## src/rtl/spi_xfer_ctrl.sv

```systemverilog
// spi_xfer_ctrl: sequences one SPI transaction (CMD, ADDR, DUMMY, DATA) and
// drives an external serializer through setup/run handshakes. Each active
// phase spends one SETUP cycle loading the serializer length, then runs until
// the serializer reports its last edge. A one-cycle chip-select lead-in
// precedes the first phase so csn is settled before any serializer activity.
module spi_xfer_ctrl (
  input  logic        clk,
  input  logic        rst,
  input  logic        start_i,
  input  logic        abort_i,
  input  logic [5:0]  cmd_len_i,
  input  logic [31:0] cmd_data_i,
  input  logic [5:0]  addr_len_i,
  input  logic [31:0] addr_data_i,
  input  logic [15:0] dummy_len_i,
  input  logic [15:0] data_len_i,
  input  logic        quad_en_i,
  input  logic [1:0]  cs_sel_i,
  input  logic [31:0] wr_data_i,
  input  logic        wr_valid_i,
  output logic        wr_ready_o,
  output logic        tx_en_o,
  output logic        tx_en_quad_o,
  output logic        tx_cnt_upd_o,
  output logic [15:0] tx_cnt_o,
  output logic [31:0] tx_data_o,
  output logic        tx_data_valid_o,
  input  logic        tx_data_ready_i,
  input  logic        tx_done_i,
  output logic [3:0]  csn_o,
  output logic        busy_o,
  output logic        done_o
);

  typedef enum logic [3:0] {
    S_IDLE, S_LEAD,
    S_CMD_SETUP, S_CMD_RUN,
    S_ADDR_SETUP, S_ADDR_RUN,
    S_DUMMY_SETUP, S_DUMMY_RUN,
    S_DATA_SETUP, S_DATA_RUN,
    S_END
  } state_e;

  // Transaction configuration captured when start is accepted.
  typedef struct packed {
    logic [5:0]  cmd_len;
    logic [31:0] cmd_data;
    logic [5:0]  addr_len;
    logic [31:0] addr_data;
    logic [15:0] dummy_len;
    logic [15:0] data_len;   // already masked to whole nibbles in quad mode
    logic        quad;
    logic [1:0]  cs_sel;
  } cfg_t;

  function automatic logic [5:0] clamp32(input logic [5:0] len);
    return (len > 6'd32) ? 6'd32 : len;
  endfunction

  // Number of 32-bit words needed to cover len bits (ceiling division).
  function automatic logic [11:0] words_for(input logic [15:0] len);
    logic [16:0] sum;
    sum = {1'b0, len} + 17'd31;
    return sum[16:5];
  endfunction

  state_e      state_q, state_d;
  cfg_t        cfg_q, cfg_d;
  logic [11:0] words_q, words_d;
  logic        done_q, done_d;

  state_e      after_cmd, after_addr, after_dummy, first_phase;
  logic        words_nz;
  logic [15:0] cmd_len16, addr_len16;

  assign words_nz   = (words_q != 12'd0);
  assign cmd_len16  = {10'd0, cfg_q.cmd_len};
  assign addr_len16 = {10'd0, cfg_q.addr_len};

  // Next non-empty phase after each phase, skipping zero-length ones.
  always_comb begin
    after_dummy = (cfg_q.data_len  != 16'd0) ? S_DATA_SETUP  : S_END;
    after_addr  = (cfg_q.dummy_len != 16'd0) ? S_DUMMY_SETUP : after_dummy;
    after_cmd   = (cfg_q.addr_len  != 6'd0)  ? S_ADDR_SETUP  : after_addr;
    first_phase = (cfg_q.cmd_len   != 6'd0)  ? S_CMD_SETUP   : after_cmd;
  end

  // Next-state, word counter and serializer-facing outputs.
  always_comb begin
    // NOTE: every signal written here gets a default first so no path leaves
    // it unassigned; a missing default would infer a latch.
    state_d         = state_q;
    cfg_d           = cfg_q;
    words_d         = words_q;
    done_d          = 1'b0;
    tx_en_o         = 1'b0;
    tx_en_quad_o    = 1'b0;
    tx_cnt_upd_o    = 1'b0;
    tx_cnt_o        = 16'd0;
    tx_data_o       = 32'd0;
    tx_data_valid_o = 1'b0;
    wr_ready_o      = 1'b0;

    unique case (state_q)
      S_IDLE: begin
        if (start_i && !abort_i) begin
          cfg_d.cmd_len   = clamp32(cmd_len_i);
          cfg_d.cmd_data  = cmd_data_i;
          cfg_d.addr_len  = clamp32(addr_len_i);
          cfg_d.addr_data = addr_data_i;
          cfg_d.dummy_len = dummy_len_i;
          cfg_d.data_len  = quad_en_i ? {data_len_i[15:2], 2'b00} : data_len_i;
          cfg_d.quad      = quad_en_i;
          cfg_d.cs_sel    = cs_sel_i;
          state_d         = S_LEAD;
        end
      end
      S_LEAD: state_d = first_phase;
      S_CMD_SETUP: begin
        tx_cnt_upd_o = 1'b1;
        tx_cnt_o     = cmd_len16;
        words_d      = words_for(cmd_len16);
        state_d      = S_CMD_RUN;
      end
      S_CMD_RUN: begin
        tx_en_o         = 1'b1;
        tx_cnt_o        = cmd_len16;
        tx_data_o       = cfg_q.cmd_data;
        tx_data_valid_o = words_nz;
        if (tx_done_i) state_d = after_cmd;
      end
      S_ADDR_SETUP: begin
        tx_cnt_upd_o = 1'b1;
        tx_en_quad_o = cfg_q.quad;
        tx_cnt_o     = addr_len16;
        words_d      = words_for(addr_len16);
        state_d      = S_ADDR_RUN;
      end
      S_ADDR_RUN: begin
        tx_en_o         = 1'b1;
        tx_en_quad_o    = cfg_q.quad;
        tx_cnt_o        = addr_len16;
        tx_data_o       = cfg_q.addr_data;
        tx_data_valid_o = words_nz;
        if (tx_done_i) state_d = after_addr;
      end
      S_DUMMY_SETUP: begin
        tx_cnt_upd_o = 1'b1;
        tx_cnt_o     = cfg_q.dummy_len;
        words_d      = words_for(cfg_q.dummy_len);
        state_d      = S_DUMMY_RUN;
      end
      S_DUMMY_RUN: begin
        tx_en_o         = 1'b1;
        tx_cnt_o        = cfg_q.dummy_len;
        tx_data_valid_o = words_nz;
        if (tx_done_i) state_d = after_dummy;
      end
      S_DATA_SETUP: begin
        tx_cnt_upd_o = 1'b1;
        tx_en_quad_o = cfg_q.quad;
        tx_cnt_o     = cfg_q.data_len;
        words_d      = words_for(cfg_q.data_len);
        state_d      = S_DATA_RUN;
      end
      S_DATA_RUN: begin
        tx_en_o         = 1'b1;
        tx_en_quad_o    = cfg_q.quad;
        tx_cnt_o        = cfg_q.data_len;
        tx_data_o       = wr_data_i;
        tx_data_valid_o = wr_valid_i && words_nz;
        wr_ready_o      = tx_data_ready_i && words_nz;
        if (tx_done_i) state_d = S_END;
      end
      S_END: begin
        state_d = S_IDLE;
        words_d = 12'd0;
        done_d  = 1'b1;
      end
      default: state_d = S_IDLE;
    endcase

    // One word consumed per serializer handshake during a run sub-state.
    if (tx_en_o && tx_data_valid_o && tx_data_ready_i) words_d = words_q - 12'd1;

    // Abort wins over everything once a transaction is in flight.
    if (abort_i && (state_q != S_IDLE)) begin
      state_d = S_IDLE;
      words_d = 12'd0;
      done_d  = 1'b0;
    end
  end

  // State, configuration, word counter and completion pulse registers.
  always_ff @(posedge clk or posedge rst) begin
    if (rst) begin
      state_q <= S_IDLE;
      cfg_q   <= '0;
      words_q <= 12'd0;
      done_q  <= 1'b0;
    end else begin
      // NOTE: non-blocking assignments so every register samples the values
      // from before this edge, independent of statement order.
      state_q <= state_d;
      cfg_q   <= cfg_d;
      words_q <= words_d;
      done_q  <= done_d;
    end
  end

  // Exactly one chip select low for the whole non-idle transaction.
  always_comb begin
    csn_o = 4'hF;
    if (state_q != S_IDLE) csn_o[cfg_q.cs_sel] = 1'b0;
  end

  assign busy_o = (state_q != S_IDLE);
  assign done_o = done_q;

endmodule

```

## config.mk

```make
export PLATFORM = ihp-sg13g2
export DESIGN_NAME = spi_xfer_ctrl
export DESIGN_NICKNAME = d
export VERILOG_FILES = /design/src/rtl/spi_xfer_ctrl.sv
export SDC_FILE = /design/constraint.sdc
export NUM_CORES = 1
export LEC_CHECK = 0
export ABC_AREA = 0
export BUFFER_PORTS_ARGS = -buffer_cell sg13g2_buf_2
export CAP_MARGIN = 40
export CORE_ASPECT_RATIO = 1.4
export CORE_MARGIN = 20
export CORE_UTILIZATION = 55
export CTS_CLUSTER_DIAMETER = 100
export DETAILED_ROUTE_END_ITERATION = 7
export GPL_ROUTABILITY_DRIVEN = 0
export GPL_TIMING_DRIVEN = 0
export MAX_ROUTING_LAYER = Metal4
export PLACE_DENSITY = 0.91
export SYNTH_ARGS = -nofsm -noshare
export SYNTH_HDL_FRONTEND = slang
export SYNTH_SLANG_ARGS = --single-unit
```

## constraint.sdc

```tcl
create_clock -name clk -period 7 [get_ports clk]
set_clock_uncertainty 0.05 [all_clocks]
set_input_delay 1.4 -clock clk [delete_from_list [all_inputs] [get_ports clk]]
set_output_delay 1.4 -clock clk [all_outputs]
set_load 0.01 [all_outputs]
```

==> results.md <==
- Outcome: complete, but fails checks
- Failing checks: fanout limit
- Final non-filler cell total: 1041
- Worst Path Buf+Inv: 7
- Switch Pwr: 0.0007979 W
- Final TNS setup: 0 ps
- Slew Limit Headroom: 77.42%
- Slowest stage delay, CP: approximately 500 ps
- Worst Tran Pin Value: 566.2 ps
- Die area: 37190 um^2
- DR WL/cell: 36.12 um
- Area growth, synth to finish: 29.77%
- Inst Count DP: 992
- Number of tapcells: 0
- Die height: 220.3 um
- Final ANT Viol Nets: 0
- Simple-gate share of the synthesized area: 17.56%
- CP Launch Type: flop
- Htree depth: 5
- Max layer used: Metal4
- Largest net degree at the start of global routing: 17
- Gr usage total: 18.78%
- Peak Freq: 0.2599 GHz
- Clock Latency Late Sink: roughly 360 ps
- Synth Flop Type: dfrbpq_1
- Vias in the first global route: between 7000 and 8000
- Top-count cell post-synth: dfrbpq_1
- Initial Utilization: 57.11%
- Yosys cell types: 35
- I/O Pins: 209
- DRT iter0 DRCs: about 740
- CP top delay family: buffers and inverters
- Number of max-cap violations: 0
- Chip Width: around 170 um
- Post-synthesis cell area: 12780 um^2
- CTS resizes: 0
- Leak: 519.9 nW
- Worst-path clk slew: ~20 ps
- Antenna cell count: 0
- DR vias/cell: ~7.1
- Row Count: 46
- Drt total wl: 37600 um
- RR Startpoint: state_q[0]
- Initial antenna violation count: 0
- CP cell instances: buf_8, buf_2, buf_1, inv_1, nor3_1, buf_1, buf_1, nand2_1, nand2_1, buf_2
- VDD IR-drop max: 0.002337 V
- Sequential Power Share: 49.1%
- Residual DRC: 0
- Metal4 wire len: 4112 um
- Tcrit/Tclk final: 54.97%
- Internal power: about 0.0025 W
- CTS tree: done
- First-pass GRT wire length: between 50000 and 60000 um
- Mean Syn Cell Area: 17.57 um^2
- Nets: ~1200
- Clk pwr share: 29.5%
- Fin. Hold Viols: 0
- Top cells by count, synth: dfrbpq_1 (128), mux2_1 (109), nand2_1 (108)
- Sw Ratio: 24.49%
- Post-synth top area cell: dfrbpq_1
- Dpl cell area: roughly 15000 um^2
- Yosys reg bits: ~130
- Top cell by count, worst path: buf_1
- Vias after detailed routing: ~7400
- Clock buffer count from CTS: 49
- Root Buffer Master: buf_8
- Setup Fix Bufs, Post-CTS: 0
- RSZ-0062 raised after global routing: false
- Yosys top cell area share: between 40% and 50%
- Final worst slack: between 3000 and 4000 ps
- GR Overflow Total: 0
- Critical path required time: approximately 5600 ps
- Clk sinks: 128
- Slowest stage cell on the critical path: nor3_1
- Mapped Cells: 727
- Dpl ws: between 3000 and 4000 ps
- Complex-gate fraction of the synthesized area: 11.60%
- Min-delay worst type: flop to flop
- Max Fanout on Critical Path: 8
- Mux cell area share after synthesis: 15.48%
- Synth top area cells: dfrbpq_1 (49%), mux2_1 (15%), nand2_1 (6.1%)
- Final instance area: 16580 um^2
- Final core utilization: 74.12%
- Share of post-route cells with drive strength above 1: 28.63%
- Critical Path AT: 2400 ps
- Hold wc startpoint: cfg_q[108]
- First-pass DRT Iterations: 4
- Post-DP HPWL: around 27000 um
- Comb power frac: about a fifth
- Metal3 wire length: 14220 um
- Max-fanout violation count: 1
- Hold buffer count at cts: 0
- Final Slew Violations: 0
- Wire length on Metal2: 19260 um
- Worst Setup End Kind: output pin
- Period minus WS final: 3848 ps
- Largest family of logic cells by synthesized area: simple AND/OR/NAND/NOR gates
- Final setup fails: 0
- Synth Warn #: 1
- Clk buf depth: 3
- Post-Syn Nets: 877
- Register area share after synthesis: 49.09%
- Port bufs: about 210
- Critical path origin: state_q[0]
- CORE AREA: 22370 um^2
- Post-synthesis xor/xnor area fraction: 0.6818%
- Pwr per Cell Area: 196.5 nW/um^2
- WS Path Type: flop to output pin
## area by class of cell
| class | count | area, um^2 |
|---|---|---|
| multi-input combinational | 516 | 5792 |
| clock buffer | 49 | 1504 |
| sequential | 128 | 6271 |
| inverter | 29 | 163.3 |
| fill | 870 | 5790 |
| timing repair buffer | 265 | 2299 |
| buffer | 54 | 549.8 |
## per-layer routing
layer / track usage, % / vias up
Metal1: - / 3315
Metal2: 37.62 / 3529
Metal3: 17.80 / 590
Metal4: 1.216 / 0
Metal5: - / -
## flip-flops by register name (all words and copies together), names as in the netlist
name and flops:
addr_len16 6, cfg_q 105, state_q 4, words_q 12, done_o 1
## per-stage QoR
stage	hold WS, ps	power, W
2_1_floorplan	212.1	0.002025
3_3_place_gp	226.3	0.002205
3_5_place_dp	239.8	0.002247
4_1_cts	246.4	0.003235
5_1_grt	262.9	0.003359
6_report	245.3	0.003258
## kinds of logic (layout without fill, tap and decap cells)
family                    count (synthesis)  in the layout
buffers and inverters                    83            397
and+or+nand+nor                         256            256
AOI/OAI and AO/OA                       145            145
DFF                                     128            128
muxes                                   109            109
xor gates and xnor gates                  6              6
## cells in the final DEF (no fill, tap or decap), types with 13 or more instances in the layout
cell type  netlist  layout
buf_2           23     230
dfrbpq_1       128     128
mux2_1         109     109
nand2_1        108     108
buf_1           20      78
a22oi_1         59      59
o21ai_1         54      54
buf_8            4      37
inv_1           28      28
nand3_1         28      28
nand2b_1        20      20
nor2_1          20      20
a21oi_1         17      17
buf_16           0      16
and2_1          13      13
## worst register-to-register path, delay by kind of cell (launching register included)
family,cells,stage delay (ps)
buffers and inverters,8,1140
DFF,1,190
muxes,1,190
and+or+nand+nor,3,560
## power by group through the flow
stage / registers (W) / clock network, W / logic, W
finish: 0.00160 / 0.000962 / 0.000695
global route: 0.00162 / 0.000991 / 0.000745
CTS: 0.00160 / 0.000957 / 0.000682
detailed placement: 0.00159 / 0 / 0.000661
global placement: 0.00159 / 0 / 0.000618
floorplan: 0.00154 / 0 / 0.000490
## final timing paths
| path | endpoint | slack (ps) | cells after the start |
|---|---|---|---|
| setup reg to reg | cfg_q[48] | 4750 | 12 |
| min in group asynchronous | words_q[6] | 1660 | 4 |
| hold / removal | cfg_q[108] | 250 | 2 |
| hold reg to reg | cfg_q[108] | 250 | 2 |
| setup / recovery | tx_data_o[10] | 3150 | 10 |
| max in group asynchronous | cfg_q[76] | 4540 | 6 |
Power figures use the tool's default switching activity.
